$ cat config.mk
export PLATFORM = asap7
export DESIGN_NAME = cordic_scheduler_flat
export DESIGN_NICKNAME = d
export VERILOG_FILES = /design/src/rtl/cordic_scheduler_if.sv /design/src/rtl/cordic_scheduler.sv /design/src/flat_wrapper.sv
export SDC_FILE = /design/constraint.sdc
export NUM_CORES = 1
export LEC_CHECK = 0
export ABC_AREA = 1
export BUFFER_PORTS_ARGS = -buffer_cell BUFx4_ASAP7_75t_R
export CAP_MARGIN = 15
export CORE_MARGIN = 1
export CORE_UTILIZATION = 45
export CORNER = WC
export DETAILED_ROUTE_END_ITERATION = 8
export PLACE_DENSITY_LB_ADDON = 0.08
export RECOVER_POWER = 100
export SLEW_MARGIN = 40
export SYNTH_ARGS = -nofsm -noshare
export SYNTH_HDL_FRONTEND = slang
export SYNTH_SLANG_ARGS = --single-unit
$ cat constraint.sdc
# times in ps, capacitances in fF
create_clock -name clk -period 920 [get_ports clk]
set_input_delay 92 -clock clk [delete_from_list [all_inputs] [get_ports clk]]
set_output_delay 92 -clock clk [all_outputs]
set_load 1 [all_outputs]
$ cat src/rtl/cordic_scheduler_if.sv
// Request/response bundle between the client blocks and cordic_scheduler.
//
// Handshake: a request from requester i transfers on a rising clk edge where
// req_valid[i] & req_ready[i] are both high. req_ready is derived
// combinationally from req_valid, so a requester must never wait for
// req_ready before raising req_valid. Responses carry no ready: each
// rsp_valid[i] pulse lasts one cycle and must be consumed in that cycle.
//
// Signals:
//   req_valid  [N]          per-requester request
//   req_ready  [N]          one-hot grant (or zero)
//   req_x/y/z  [N*WIDTH]    packed signed operands, requester i at [i*WIDTH +: WIDTH]
//   rsp_valid  [N]          one-hot result strobe
//   rsp_x/y    [WIDTH+1]    broadcast result bus
//   rsp_z      [WIDTH]      broadcast angle result
// Modports: master = client side, slave = scheduler side.
interface cordic_scheduler_if #(
  parameter int N     = 4,
  parameter int WIDTH = 16
);
  logic [N-1:0]       req_valid;
  logic [N-1:0]       req_ready;
  logic [N*WIDTH-1:0] req_x;
  logic [N*WIDTH-1:0] req_y;
  logic [N*WIDTH-1:0] req_z;
  logic [N-1:0]       rsp_valid;
  logic [WIDTH:0]     rsp_x;
  logic [WIDTH:0]     rsp_y;
  logic [WIDTH-1:0]   rsp_z;

  modport master (
    output req_valid, req_x, req_y, req_z,
    input  req_ready, rsp_valid, rsp_x, rsp_y, rsp_z
  );

  modport slave (
    input  req_valid, req_x, req_y, req_z,
    output req_ready, rsp_valid, rsp_x, rsp_y, rsp_z
  );
endinterface

$ cat src/rtl/cordic_scheduler.sv
// cordic_scheduler: shares one fixed-latency CORDIC pipeline among N
// requesters. Round-robin arbitration issues at most one operation per clock;
// a tag (valid + requester index) travels alongside the CORDIC in a delay line
// and steers each result back to its originator as a one-hot strobe.
//
// Ports:
//   clk, reset        clock, synchronous active-high reset
//   issue_en          when low no new grants; in-flight work still returns
//   bus (slave)       request/response bundle, see cordic_scheduler_if
//   cordic_x0/y0/z0   registered operands presented to the CORDIC
//   cordic_x/y/z      CORDIC results (valid LATENCY cycles after x0/y0/z0)
//   in_flight         operations issued but not yet returned
//   idle              in_flight == 0 and no grant this cycle
module cordic_scheduler #(
  parameter int N       = 4,
  parameter int WIDTH   = 16,
  parameter int LATENCY = WIDTH + 2
) (
  input  logic                            clk,
  input  logic                            reset,
  input  logic                            issue_en,
  cordic_scheduler_if.slave               bus,
  output logic [WIDTH-1:0]                cordic_x0,
  output logic [WIDTH-1:0]                cordic_y0,
  output logic [WIDTH-1:0]                cordic_z0,
  input  logic [WIDTH:0]                  cordic_x,
  input  logic [WIDTH:0]                  cordic_y,
  input  logic [WIDTH-1:0]                cordic_z,
  output logic [$clog2(LATENCY+2)-1:0]    in_flight,
  output logic                            idle
);

  localparam int IW = (N > 1) ? $clog2(N) : 1;
  localparam int FW = $clog2(LATENCY + 2);

  logic [IW-1:0]    ptr_q;
  logic [IW-1:0]    ptr_d;
  logic [WIDTH-1:0] x0_q, y0_q, z0_q;
  logic [FW-1:0]    in_flight_q;
  logic             tag_v_q  [LATENCY+1];
  logic [IW-1:0]    tag_id_q [LATENCY+1];

  logic [N-1:0]     gnt;
  logic [IW-1:0]    gnt_idx;
  logic             gnt_any;
  logic [IW:0]      cand;
  logic             rsp_fire;

  // Rotating-priority search starting at the pointer. The candidate index is
  // wrapped by subtraction so non-power-of-two N works.
  always_comb begin
    gnt     = '0;
    gnt_idx = '0;
    gnt_any = 1'b0;
    cand    = '0;
    if (issue_en && !reset) begin
      for (int k = 0; k < N; k++) begin
        cand = {1'b0, ptr_q} + (IW+1)'(k);
        if (cand >= (IW+1)'(N)) cand = cand - (IW+1)'(N);
        if (!gnt_any && bus.req_valid[cand[IW-1:0]]) begin
          gnt_any = 1'b1;
          gnt_idx = cand[IW-1:0];
        end
      end
      if (gnt_any) gnt[gnt_idx] = 1'b1;
    end
  end

  assign ptr_d = (gnt_idx == IW'(N - 1)) ? '0 : gnt_idx + IW'(1);

  // Gated with reset so a tag already at the end of the line when reset
  // rises never produces a pulse for pre-reset work.
  assign rsp_fire = tag_v_q[LATENCY] && !reset;

  always_ff @(posedge clk) begin
    if (reset) begin
      x0_q        <= '0;
      y0_q        <= '0;
      z0_q        <= '0;
      ptr_q       <= '0;
      in_flight_q <= '0;
      for (int s = 0; s <= LATENCY; s++) begin
        tag_v_q[s]  <= 1'b0;
        tag_id_q[s] <= '0;
      end
    end else begin
      if (gnt_any) begin
        x0_q  <= bus.req_x[gnt_idx*WIDTH +: WIDTH];
        y0_q  <= bus.req_y[gnt_idx*WIDTH +: WIDTH];
        z0_q  <= bus.req_z[gnt_idx*WIDTH +: WIDTH];
        ptr_q <= ptr_d;
      end
      // The delay line never stalls: the CORDIC itself cannot stall.
      tag_v_q[0]  <= gnt_any;
      tag_id_q[0] <= gnt_idx;
      for (int s = 1; s <= LATENCY; s++) begin
        tag_v_q[s]  <= tag_v_q[s-1];
        tag_id_q[s] <= tag_id_q[s-1];
      end
      case ({gnt_any, rsp_fire})
        2'b10:   in_flight_q <= in_flight_q + FW'(1);
        2'b01:   in_flight_q <= in_flight_q - FW'(1);
        default: in_flight_q <= in_flight_q;
      endcase
    end
  end

  always_comb begin
    bus.rsp_valid = '0;
    if (rsp_fire) bus.rsp_valid[tag_id_q[LATENCY]] = 1'b1;
  end

  assign bus.req_ready = gnt;
  assign bus.rsp_x     = cordic_x;
  assign bus.rsp_y     = cordic_y;
  assign bus.rsp_z     = cordic_z;

  assign cordic_x0 = x0_q;
  assign cordic_y0 = y0_q;
  assign cordic_z0 = z0_q;
  assign in_flight = in_flight_q;
  assign idle      = (in_flight_q == '0) && !gnt_any;

endmodule

$ cat src/flat_wrapper.sv
// flat-port wrapper written by rule: the top's interface ports become plain ports
module cordic_scheduler_flat 
#(
  parameter int N       = 4,
  parameter int WIDTH   = 16,
  parameter int LATENCY = WIDTH + 2
)
  (clk, reset, issue_en, cordic_x0, cordic_y0, cordic_z0, cordic_x, cordic_y, cordic_z, in_flight, idle, bus_req_valid, bus_req_x, bus_req_y, bus_req_z, bus_req_ready, bus_rsp_valid, bus_rsp_x, bus_rsp_y, bus_rsp_z);
  cordic_scheduler_if #(.N(N), .WIDTH(WIDTH)) bus_i ();
  input  logic clk;
  input  logic reset;
  input  logic issue_en;
  output logic [WIDTH-1:0] cordic_x0;
  output logic [WIDTH-1:0] cordic_y0;
  output logic [WIDTH-1:0] cordic_z0;
  input  logic [WIDTH:0] cordic_x;
  input  logic [WIDTH:0] cordic_y;
  input  logic [WIDTH-1:0] cordic_z;
  output logic [$clog2(LATENCY+2)-1:0] in_flight;
  output logic idle;
  input wire logic [$bits(bus_i.req_valid)-1:0] bus_req_valid;
  input wire logic [$bits(bus_i.req_x)-1:0] bus_req_x;
  input wire logic [$bits(bus_i.req_y)-1:0] bus_req_y;
  input wire logic [$bits(bus_i.req_z)-1:0] bus_req_z;
  output wire logic [$bits(bus_i.req_ready)-1:0] bus_req_ready;
  output wire logic [$bits(bus_i.rsp_valid)-1:0] bus_rsp_valid;
  output wire logic [$bits(bus_i.rsp_x)-1:0] bus_rsp_x;
  output wire logic [$bits(bus_i.rsp_y)-1:0] bus_rsp_y;
  output wire logic [$bits(bus_i.rsp_z)-1:0] bus_rsp_z;
  assign bus_i.req_valid = bus_req_valid;
  assign bus_i.req_x = bus_req_x;
  assign bus_i.req_y = bus_req_y;
  assign bus_i.req_z = bus_req_z;
  assign bus_req_ready = bus_i.req_ready;
  assign bus_rsp_valid = bus_i.rsp_valid;
  assign bus_rsp_x = bus_i.rsp_x;
  assign bus_rsp_y = bus_i.rsp_y;
  assign bus_rsp_z = bus_i.rsp_z;
  cordic_scheduler #(.N(N), .WIDTH(WIDTH), .LATENCY(LATENCY)) u_core (.clk(clk), .reset(reset), .issue_en(issue_en), .bus(bus_i), .cordic_x0(cordic_x0), .cordic_y0(cordic_y0), .cordic_z0(cordic_z0), .cordic_x(cordic_x), .cordic_y(cordic_y), .cordic_z(cordic_z), .in_flight(in_flight), .idle(idle));
endmodule
==> metrics.txt, run 1 <==
status=finished with violations; violated checks=slew limit; DIE AREA=between 300 and 400 sq um; clk slew on worst S/H paths=between 60 and 70 ps; n_diodes=0; Synth top area share=a little under a third; critical path launch point=u_core.ptr_q[0]$_SDFFE_PP0P_; clock latency on the worst-skew pair=103 ps; CTS resizes=0; top post-synthesis cells by area=DFFHQNx1 (31%), AOI21x1 (18%), NOR2x1 (9.4%), NAND2x1 (8.1%), OAI21x1 (7.7%); IO Pins=roughly 360; Root Driver=BUFx4; pre-CTS setup slack=approximately 200 ps; Reg2Reg Setup Slack=slightly above 100 ps; post-detail-place hpwl=approximately 1800 um; max-slew violation count=85; routed length on M4=229 um; Post-CTS Setup Bufs=0; DRT Pass-1 Iters=3; WL M3=969 um; Fin Setup TNS=0 ps; R2R depth=13; Sink Count=112; Area growth, synth to finish=26.5%; worst r2r dst=u_core.cordic_x0[9]$_SDFFE_PP0P_; Final nets=~1.4k; first-pass GRT wire length=3660 um; Sequential Power Share=about a third; worst slew pin tran=383 ps; Crit Path Category=reg -> out; number of global-route vias before repair=about 7.7k; GR Util M2=between 20% and 30%; YS warnings=3; Cell Area, Placed=roughly 130 sq um; Vias/cell=roughly 6.3; Synth Area per Inst=approximately 0.11 sq um; register area share after synthesis=about 30%; Final setup viols=0; Logic pwr share=around 46%; Slew headroom=-19.6%; die height=17.4 um; WL M2=between 800 and 900 um; R2R Path Start=u_core.ptr_q[0]$_SDFFE_PP0P_; setup ws final=between 70 and 80 ps; Post-Syn Area=106 sq um; Critical Path Sink=bus_req_ready[3]; final hold slack=~29 ps; Internal Power=~0.22 mW; post-synthesis cell type count=29; total number of vias=7802; CTS tree=built; CTS buffer count=9; Antenna Nets Post-Route=0; period utilization=91.7%; core area=232 sq um; Starting Density=between 40% and 50%; Req. time, crit path=between 800 and 900 ps; largest net degree at the start of global routing=58; Max IR drop VDD=0.883 mV; final worst path period need=around 840 ps; CP Max Fanout=20; Cells after DPL=1214; switching part of the total power=~39%; Mapped Cells=about 940; M3 usage=around 17%; Filler cells=~1.4k; # port buffers=260; startpoint types=register; Arr. time, crit path=about 750 ps; die width=17.4 um; Finished Core Util=58.1%; Hold Path Class=in -> reg; Post-CTS Hold Buffers=0; Hold Fails Final Rpt=0; post-route cell area=roughly 130 sq um; FFs w/ async S/R, synth=0%; grt M4 use=just over 4%; power per cell area=roughly 2700 nW/um^2; Cell Rows=56; CTS H-tree lvls=3; DRC errors left=0; RSZ-0062 raised after global routing=no; CP endpoint kind=primary output; fmax=around 1.2 GHz; LEAKAGE=about 1700 nW; gr usage total=a little under a tenth; wire length per cell=about 1.9 um; DRT Wirelength=roughly 2300 um; RePlAce Congestion=~0.54; Synth Flop Type=DFFHQNx1; Hold Startpoint=bus_req_z[2]; Net Switching=about 0.14 mW; Post-Layout Cell Count=about 1.2k; GR peak layer=M2; share of cells above drive strength 1=about a third; top post-synthesis cells by count=AOI21x1 (162), INVx1 (145), NOR2x1 (114), DFFHQNx1 (112), NAND2x1 (99); Remaining Overflow, GRT=0; clock skew=9.29 ps; clock network power share=about a fifth; Total Power=0.368 mW; clk buf depth=2; flops & latches, synth=about 110; count leader, synth=AOI21x1; max cap viols=0; syn_nets=~1.2k; Iteration-0 DRC Markers=around 110; cell taking the most area after synthesis=DFFHQNx1
## how the worst min path moves through the flow
stage | end | slack, ps | depth (start not counted)
3_3_place_gp | u_core.tag_id_q[0][2]$_SDFF_PP0_ | 72 | 1
4_1_cts | u_core.cordic_z0[2]$_SDFFE_PP0P_ | 24 | 3
5_1_grt | u_core.cordic_z0[1]$_SDFFE_PP0P_ | 19 | 3
2_1_floorplan | u_core.tag_id_q[0][2]$_SDFF_PP0_ | 72 | 1
3_5_place_dp | u_core.tag_id_q[0][6]$_SDFF_PP0_ | 72 | 1
6_report | u_core.cordic_z0[2]$_SDFFE_PP0P_ | 29 | 3
## cells by family after synthesis
| group | after synthesis | synth area share, % |
|---|---|---|
| and+or+nand+nor | 299 | 24.8 |
| buffers and inverters | 261 | 15.0 |
| AOI/OAI and AO/OA | 259 | 28.6 |
| DFF | 112 | 30.7 |
| xor gates and xnor gates | 3 | 0.466 |
| adders and majority gates | 2 | 0.384 |
## final cells by class
cell class	instances	area, sq um	share of cell area (%)
Multi-Input combinational cell	563	57.7	42.9
Inverter	149	6.66	4.95
Clock buffer	9	0.919	0.682
Timing Repair Buffer	286	31.2	23.1
Sequential cell	112	32.7	24.3
Tap cell	112	3.27	2.43
Clock inverter	7	2.26	1.68
## per-layer routing
metal	up-vias	part of all wire [%]
M7	-	0
M3	409	42
M1	3210	-
M6	0	0.043
M2	3901	38
M4	268	9.9
M5	14	9.9
## cell usage in the layout, fill, tap and decap left out, types with 2 or more instances in the layout
master | netlist | routed
FAx1 | 2 | 2
BUFx6f | 9 | 3
NOR2x1 | 114 | 115
BUFx2 | 87 | 11
AOI21x1 | 162 | 162
AOI211x1 | 10 | 10
BUFx16f | 0 | 5
NOR2x2 | 3 | 2
AND3x1 | 6 | 6
BUFx24 | 0 | 2
AND2x2 | 60 | 60
BUFx4 | 3 | 269
CKINVDCx8 | 0 | 2
INVx1 | 145 | 145
BUFx12f | 1 | 2
AND4x1 | 2 | 2
OR3x1 | 14 | 14
NAND2x1 | 99 | 99
OA21x2 | 4 | 4
OAI21x1 | 70 | 70
AO21x1 | 11 | 11
DFFHQNx1 | 112 | 112
## sequential cells by signal, summed over array words and instances, names as in the netlist
signal,count
u_core.tag_id_q,38
u_core.tag_v_q,19
u_core.cordic_x0,16
u_core.cordic_y0,16
u_core.cordic_z0,16
u_core.in_flight,5
u_core.ptr_q,2
## worst max-delay path, cell delays in order (launching register included)
cell	delay, ps
DFFHQNx1	135
BUFx2	84
XNOR2x2	84
NOR2x1	24
OAI21x1	22
NAND2x1	31
OAI21x1	27
NOR2x1	57
BUFx2	96
AND2x2	47
BUFx4	34
## power groups by stage
stage / sequential [mW] / clock, mW / combinational [mW]
floorplan: 0.132 / 0 / 0.129
global placement: 0.133 / 0 / 0.162
detailed placement: 0.133 / 0 / 0.164
CTS: 0.128 / 0.0709 / 0.165
global route: 0.129 / 0.0747 / 0.179
finish: 0.128 / 0.0696 / 0.169
No activity file was read; power rests on OpenSTA's default activity.
==> run 2, diff against run 1 <==
--- a/config.mk
+++ b/config.mk
@@ -9,7 +9,7 @@
 export BUFFER_PORTS_ARGS = -buffer_cell BUFx4_ASAP7_75t_R
 export CAP_MARGIN = 15
 export CORE_MARGIN = 1
-export CORE_UTILIZATION = 45
+export CORE_UTILIZATION = 50
 export CORNER = WC
 export DETAILED_ROUTE_END_ITERATION = 8
 export PLACE_DENSITY_LB_ADDON = 0.08
==> metrics.txt, run 2 (synthesis results as in run 1) <==
Root Driver=BUFx4 (unchanged); pre-CTS setup slack=181 ps (was 195 ps); n_diodes=0 (unchanged); IO Pins=361 (unchanged); final worst path period need=841 ps (was 844 ps); fmax=1.19 GHz (about the same); max reg flops=38 (unchanged); Cell Rows=53 (was 56); Area growth, synth to finish=26.1% (was 26.5%); Crit Path Category=reg -> reg (was reg -> out); Req. time, crit path=995 ps (was 828 ps); worst r2r dst=u_core.cordic_y0[7]$_SDFFE_PP0P_ (was u_core.cordic_x0[9]$_SDFFE_PP0P_); DRT Pass-1 Iters=2 (was 3); clock network power share=18.9% (about the same); Post-CTS Hold Buffers=0 (unchanged); commonest non-fill, non-tap cell in the layout=BUFx4 (unchanged); max cap viols=0 (unchanged); R2R depth=12 (was 13); total number of vias=7861 (was 7802); WL M3=988 um (was 969 um); DIE AREA=275 sq um (was 302 sq um); first-pass GRT wire length=3670 um (was 3660 um); CTS resizes=0 (unchanged); Top Registers=u_core.tag_id_q (38), u_core.tag_v_q (19) (unchanged); setup ws final=79.0 ps (was 76.4 ps); clock skew=10.6 ps (was 9.29 ps); DRT Wirelength=2310 um (was 2320 um); Antenna Nets Post-Route=0 (unchanged); max-slew violation count=57 (was 85); Finished Core Util=64.6% (was 58.1%); gr usage total=10.2% (was 9.40%); Sequential Power Share=35.0% (about the same); Arr. time, crit path=916 ps (was 752 ps); Hold Fails Final Rpt=0 (unchanged); clk slew on worst S/H paths=61 ps (about the same); startpoint types=register (unchanged); Hold Startpoint=bus_req_z[1] (was bus_req_z[2]); WL M2=865 um (was 885 um); core area=208 sq um (was 232 sq um); violated checks=slew limit (unchanged); CP endpoint kind=register (was primary output); die height=16.6 um (was 17.4 um); Final nets=1370 (was 1372); Final setup viols=0 (unchanged); Vias/cell=6.39 (was 6.30); Slew headroom=-43.0% (was -19.6%); Remaining Overflow, GRT=0 (unchanged); DRC errors left=0 (unchanged); worst slew pin tran=458 ps (was 383 ps); R2R Path Start=u_core.ptr_q[0]$_SDFFE_PP0P_ (unchanged); Reg with most FFs=u_core.tag_id_q (unchanged); Hold Path Class=in -> reg (unchanged); Iteration-0 DRC Markers=106 (was 111); Fin Setup TNS=0 ps (unchanged); Sink Count=112 (unchanged); LEAKAGE=1730 nW (was 1740 nW); Internal Power=0.224 mW (about the same); Total Power=0.367 mW (was 0.368 mW); number of global-route vias before repair=7555 (was 7677); power per cell area=2740 nW/um^2 (was 2730 nW/um^2); CTS buffer count=9 (unchanged); routed length on M4=252 um (was 229 um); Max IR drop VDD=1.09 mV (was 0.883 mV); wire length per cell=1.88 um (was 1.87 um); clock latency on the worst-skew pair=106 ps (was 103 ps); Logic pwr share=46.2% (was 46.1%); WHS Endpoint=u_core.cordic_z0[1]$_SDFFE_PP0P_ (was u_core.cordic_z0[2]$_SDFFE_PP0P_); CP Max Fanout=39 (was 20); commonest non-fill, non-tap cells in the layout=BUFx4 (270), AOI21x1 (162), INVx1 (145) (was BUFx4 (269), AOI21x1 (162), INVx1 (145)); CTS H-tree lvls=3 (unchanged); die width=16.6 um (was 17.4 um); Post-CTS Setup Bufs=0 (unchanged); RePlAce Congestion=0.550 (was 0.535); Reg2Reg Setup Slack=79 ps (was 103 ps); period utilization=91.4% (was 91.7%); largest net degree at the start of global routing=57 (was 58); Net Switching=0.142 mW (about the same); # port buffers=260 (unchanged); Hold Path Cell Cnt=3 (unchanged); Starting Density=51.2% (was 45.9%); CTS tree=built (unchanged); RSZ-0062 raised after global routing=no (unchanged); Filler cells=1191 (was 1354); post-detail-place hpwl=1790 um (was 1780 um); clk buf depth=2 (unchanged); status=finished with violations (unchanged); share of cells above drive strength 1=33.2% (about the same); switching part of the total power=38.6% (about the same); final hold slack=28.2 ps (was 28.5 ps)
[run 2: layout make-up]
type / count / area [sq um] / area share [%]
clock buffers: 9 / 0.919 / 0.684
clock inverters: 7 / 2.48 / 1.85
inverters: 149 / 6.66 / 4.96
multi-input cells: 563 / 57.8 / 43.1
flip-flops and latches: 112 / 32.7 / 24.3
well taps: 106 / 3.09 / 2.30
repair buffers: 284 / 30.6 / 22.8
[run 2: metal layers]
metal / vias up / share of wire (%) / GRT usage, %
M2: 3978 / 37 / 22.0
M7: - / 0 / 0
M1: 3206 / - / -
M6: 0 / 0.30 / 0.477
M5: 22 / 8.4 / 5.24
M3: 414 / 43 / 18.1
M4: 241 / 11 / 4.85
[run 2: stage by stage]
step | area, sq um | std cells
CTS | 133 | 1224
finish | 134 | 1230
global placement | 128 | 1202
floorplan | 106 | 936
detailed placement | 130 | 1208
global route | 134 | 1230
[run 2: worst max-delay path, stage by stage, from the launching register on]
cell      delay [ps]
DFFHQNx1         135
BUFx2             82
XNOR2x2           83
NOR2x1            24
OAI21x1           22
NAND2x1           38
OAI21x1           35
NOR2x2            82
BUFx2            165
NOR2x1            60
OAI21x1           34
NAND2x1           20
AOI21x1           18
[run 2: worst max-delay path by stage]
stage | from | end | slack, ps
4_1_cts | u_core.ptr_q[0]$_SDFFE_PP0P_ | bus_req_ready[2] | 71
6_report | u_core.ptr_q[0]$_SDFFE_PP0P_ | u_core.cordic_y0[7]$_SDFFE_PP0P_ | 79
3_3_place_gp | u_core.ptr_q[0]$_SDFFE_PP0P_ | bus_req_ready[2] | 183
2_1_floorplan | u_core.ptr_q[0]$_SDFFE_PP0P_ | u_core.in_flight[3]$_SDFFE_PP0P_ | 253
5_1_grt | u_core.ptr_q[0]$_SDFFE_PP0P_ | u_core.cordic_y0[1]$_SDFFE_PP0P_ | 36
3_5_place_dp | u_core.ptr_q[0]$_SDFFE_PP0P_ | u_core.cordic_x0[11]$_SDFFE_PP0P_ | 181
[run 2: power by group through the flow]
stage / registers (mW) / clock network, mW / logic, mW
after detailed placement: 0.133 / 0 / 0.164
after global routing: 0.129 / 0.0743 / 0.179
after floorplan: 0.132 / 0 / 0.129
after CTS: 0.129 / 0.0708 / 0.164
after global placement: 0.133 / 0 / 0.161
final: 0.128 / 0.0692 / 0.170
==> run 3, diff against run 2 <==
--- a/config.mk
+++ b/config.mk
@@ -14,6 +14,7 @@
 export DETAILED_ROUTE_END_ITERATION = 8
 export PLACE_DENSITY_LB_ADDON = 0.08
 export RECOVER_POWER = 100
+export REMOVE_ABC_BUFFERS = 1
 export SLEW_MARGIN = 40
 export SYNTH_ARGS = -nofsm -noshare
 export SYNTH_HDL_FRONTEND = slang
==> metrics.txt, run 3 (synthesis results as in run 1) <==
Hold Path Class=in -> reg (unchanged); violated checks=slew limit (unchanged); clock skew=8.71 ps (was 10.6 ps); Top Registers=u_core.tag_id_q (38), u_core.tag_v_q (19) (unchanged); clock latency on the worst-skew pair=102 ps (was 106 ps); critical path's largest stage delay=129 ps (was 165 ps); Sequential Power Share=35.5% (was 35.0%); setup ws final=45.7 ps (was 79.0 ps); IO Pins=361 (unchanged); die height=16.6 um (unchanged); RSZ-0062 raised after global routing=no (unchanged); Root Driver=BUFx4 (unchanged); commonest non-fill, non-tap cell in the layout=BUFx4 (unchanged); Logic pwr share=45.6% (was 46.2%); commonest non-fill, non-tap cells in the layout=BUFx4 (268), AOI21x1 (162), INVx1 (145) (was BUFx4 (270), AOI21x1 (162), INVx1 (145)); DRT Pass-1 Iters=4 (was 2); pre-CTS setup slack=157 ps (was 181 ps); fmax=1.14 GHz (was 1.19 GHz); max cap viols=0 (unchanged); power per cell area=2710 nW/um^2 (was 2740 nW/um^2); Final nets=1374 (was 1370); status=finished with violations (unchanged); clock network power share=18.9% (about the same); Req. time, crit path=828 ps (was 995 ps); worst r2r dst=u_core.cordic_y0[0]$_SDFFE_PP0P_ (was u_core.cordic_y0[7]$_SDFFE_PP0P_); largest net degree at the start of global routing=49 (was 57); routed length on M4=331 um (was 252 um); wire length per cell=2.00 um (was 1.88 um); Hold Startpoint=bus_req_y[14] (was bus_req_z[1]); total number of vias=7818 (was 7861); DRT Wirelength=2470 um (was 2310 um); Vias/cell=6.34 (was 6.39); startpoint types=register (unchanged); switching part of the total power=38.2% (was 38.6%); DIE AREA=275 sq um (unchanged); share of cells above drive strength 1=33.4% (was 33.2%); DRC errors left=0 (unchanged); CTS H-tree lvls=3 (unchanged); Max IR drop VDD=1.08 mV (was 1.09 mV); CP endpoint kind=primary output (was register); Cell Rows=53 (unchanged); CTS resizes=0 (unchanged); clk slew on worst S/H paths=57 ps (was 61 ps); Hold Path Cell Cnt=3 (unchanged); Starting Density=51.2% (unchanged); Sink Count=112 (unchanged); post-detail-place hpwl=1970 um (was 1790 um); Crit. path cell count=12 (unchanged); max-slew violation count=49 (was 57); CTS buffer count=9 (unchanged); Remaining Overflow, GRT=0 (unchanged); kind of cell adding the most delay to the critical path=buffers and inverters (unchanged); crit-path cells=BUFx2, NOR2x1, NOR2x1, NAND2x1, OA21x2, INVx4, NOR2x2, BUFx6f, BUFx6f, INVx3, NOR2x2, BUFx4 (was BUFx2, XNOR2x2, NOR2x1, OAI21x1, NAND2x1, OAI21x1, NOR2x2, BUFx2, NOR2x1, OAI21x1, NAND2x1, AOI21x1); gr usage total=11.1% (was 10.2%); R2R depth=14 (was 12); Iteration-0 DRC Markers=117 (was 106); Slew headroom=-20.2% (was -43.0%); n_diodes=0 (unchanged); RePlAce Congestion=0.549 (was 0.550); post-route cell area=133 sq um (was 134 sq um); clk buf depth=2 (unchanged); worst slew pin tran=385 ps (was 458 ps); highest-delay cell along the critical path=DFFHQNx1 (was BUFx2); Arr. time, crit path=782 ps (was 916 ps); CTS tree=built (unchanged); WL M3=943 um (was 988 um); Net Switching=0.138 mW (was 0.142 mW); Post-CTS Setup Bufs=0 (unchanged); period utilization=95.0% (was 91.4%); Reg2Reg Setup Slack=66 ps (was 79 ps); Internal Power=0.222 mW (was 0.224 mW); Post-CTS Hold Buffers=0 (unchanged); first-pass GRT wire length=3900 um (was 3670 um); Cell Area, Placed=131 sq um (was 130 sq um); CP Buf/Inv Count=6 (was 2); core area=208 sq um (unchanged); WL M2=886 um (was 865 um); max reg flops=38 (unchanged); # port buffers=260 (unchanged); Antenna Nets Post-Route=0 (unchanged); Area growth, synth to finish=25.4% (was 26.1%); number of global-route vias before repair=7781 (was 7555); final worst path period need=874 ps (was 841 ps); final hold slack=30.2 ps (was 28.2 ps); CP Max Fanout=27 (was 39); Reg with most FFs=u_core.tag_id_q (unchanged); R2R Path Start=u_core.ptr_q[0]$_SDFFE_PP0P_ (unchanged); die width=16.6 um (unchanged); WHS Endpoint=u_core.cordic_y0[14]$_SDFFE_PP0P_ (was u_core.cordic_z0[1]$_SDFFE_PP0P_); LEAKAGE=1710 nW (was 1730 nW); Crit Path Category=reg -> out (was reg -> reg); Final setup viols=0 (unchanged); Hold Fails Final Rpt=0 (unchanged)
[run 3: cell types whose count changed in the layout (fill, tap and decap cells not counted), moves of 2 or more]
cell and delta:
BUFx12f -3, BUFx2 +8, BUFx4 -2, CKINVDCx6p67 +3, CKINVDCx5p33 -2, BUFx5 +2
[run 3: area by class of cell]
cell class / count / area, sq um
Multi-Input combinational cell: 563 / 57.8
Inverter: 149 / 6.62
Tap cell: 106 / 3.09
Clock inverter: 6 / 1.95
Sequential cell: 112 / 32.7
Timing Repair Buffer: 288 / 30.2
Clock buffer: 10 / 1.12
Fill cell: 1193 / 74.4
[run 3: metal layers]
layer  track usage [%]  share of wire (%)  vias to the layer above
M5                5.51                8.6                       70
M4                6.39                 13                      216
M7                   0                  0                        -
M2                23.4                 36                     3871
M1                   -                  -                     3214
M3                17.6                 38                      441
M6                4.18                4.0                        6
[run 3: how the worst max path moves through the flow]
| stage | from | slack, ps | end |
|---|---|---|---|
| 6_report | u_core.ptr_q[0]$_SDFFE_PP0P_ | 46 | bus_req_ready[1] |
| 4_1_cts | u_core.ptr_q[0]$_SDFFE_PP0P_ | 32 | bus_req_ready[1] |
| 5_1_grt | u_core.ptr_q[0]$_SDFFE_PP0P_ | 7 | bus_req_ready[1] |
| 3_5_place_dp | u_core.ptr_q[0]$_SDFFE_PP0P_ | 157 | bus_req_ready[1] |
| 2_1_floorplan | u_core.ptr_q[0]$_SDFFE_PP0P_ | -1023 | bus_req_ready[1] |
| 3_3_place_gp | u_core.ptr_q[0]$_SDFFE_PP0P_ | 166 | bus_req_ready[1] |
[run 3: stage by stage]
step	power (mW)	instances	TNS [ps]	util (%)
floorplan	0.261	824	-54699	-
global placement	0.294	1206	0	61.8
detailed placement	0.299	1213	0	62.8
CTS	0.364	1229	0	64.3
global route	0.377	1234	0	64.2
finish	0.362	1234	0	64.2
[run 3: worst reg2reg max path, stage delays in order, from the launching register on]
cell and delay, ps:
DFFHQNx1 129, BUFx2 84, NOR2x1 38, NOR2x1 30, NAND2x1 31, OA21x2 51
INVx4 59, NOR2x2 63, BUFx6f 50, BUFx6f 40, BUFx2 107, AND2x2 83
OAI21x1 21, NAND2x1 24, AOI21x1 18
[run 3: power by group through the flow]
stage	sequential [mW]	clock, mW	combinational (mW)
floorplan	0.133	0	0.128
global placement	0.133	0	0.161
detailed placement	0.133	0	0.165
CTS	0.128	0.0695	0.166
global route	0.129	0.0730	0.175
finish	0.128	0.0684	0.165
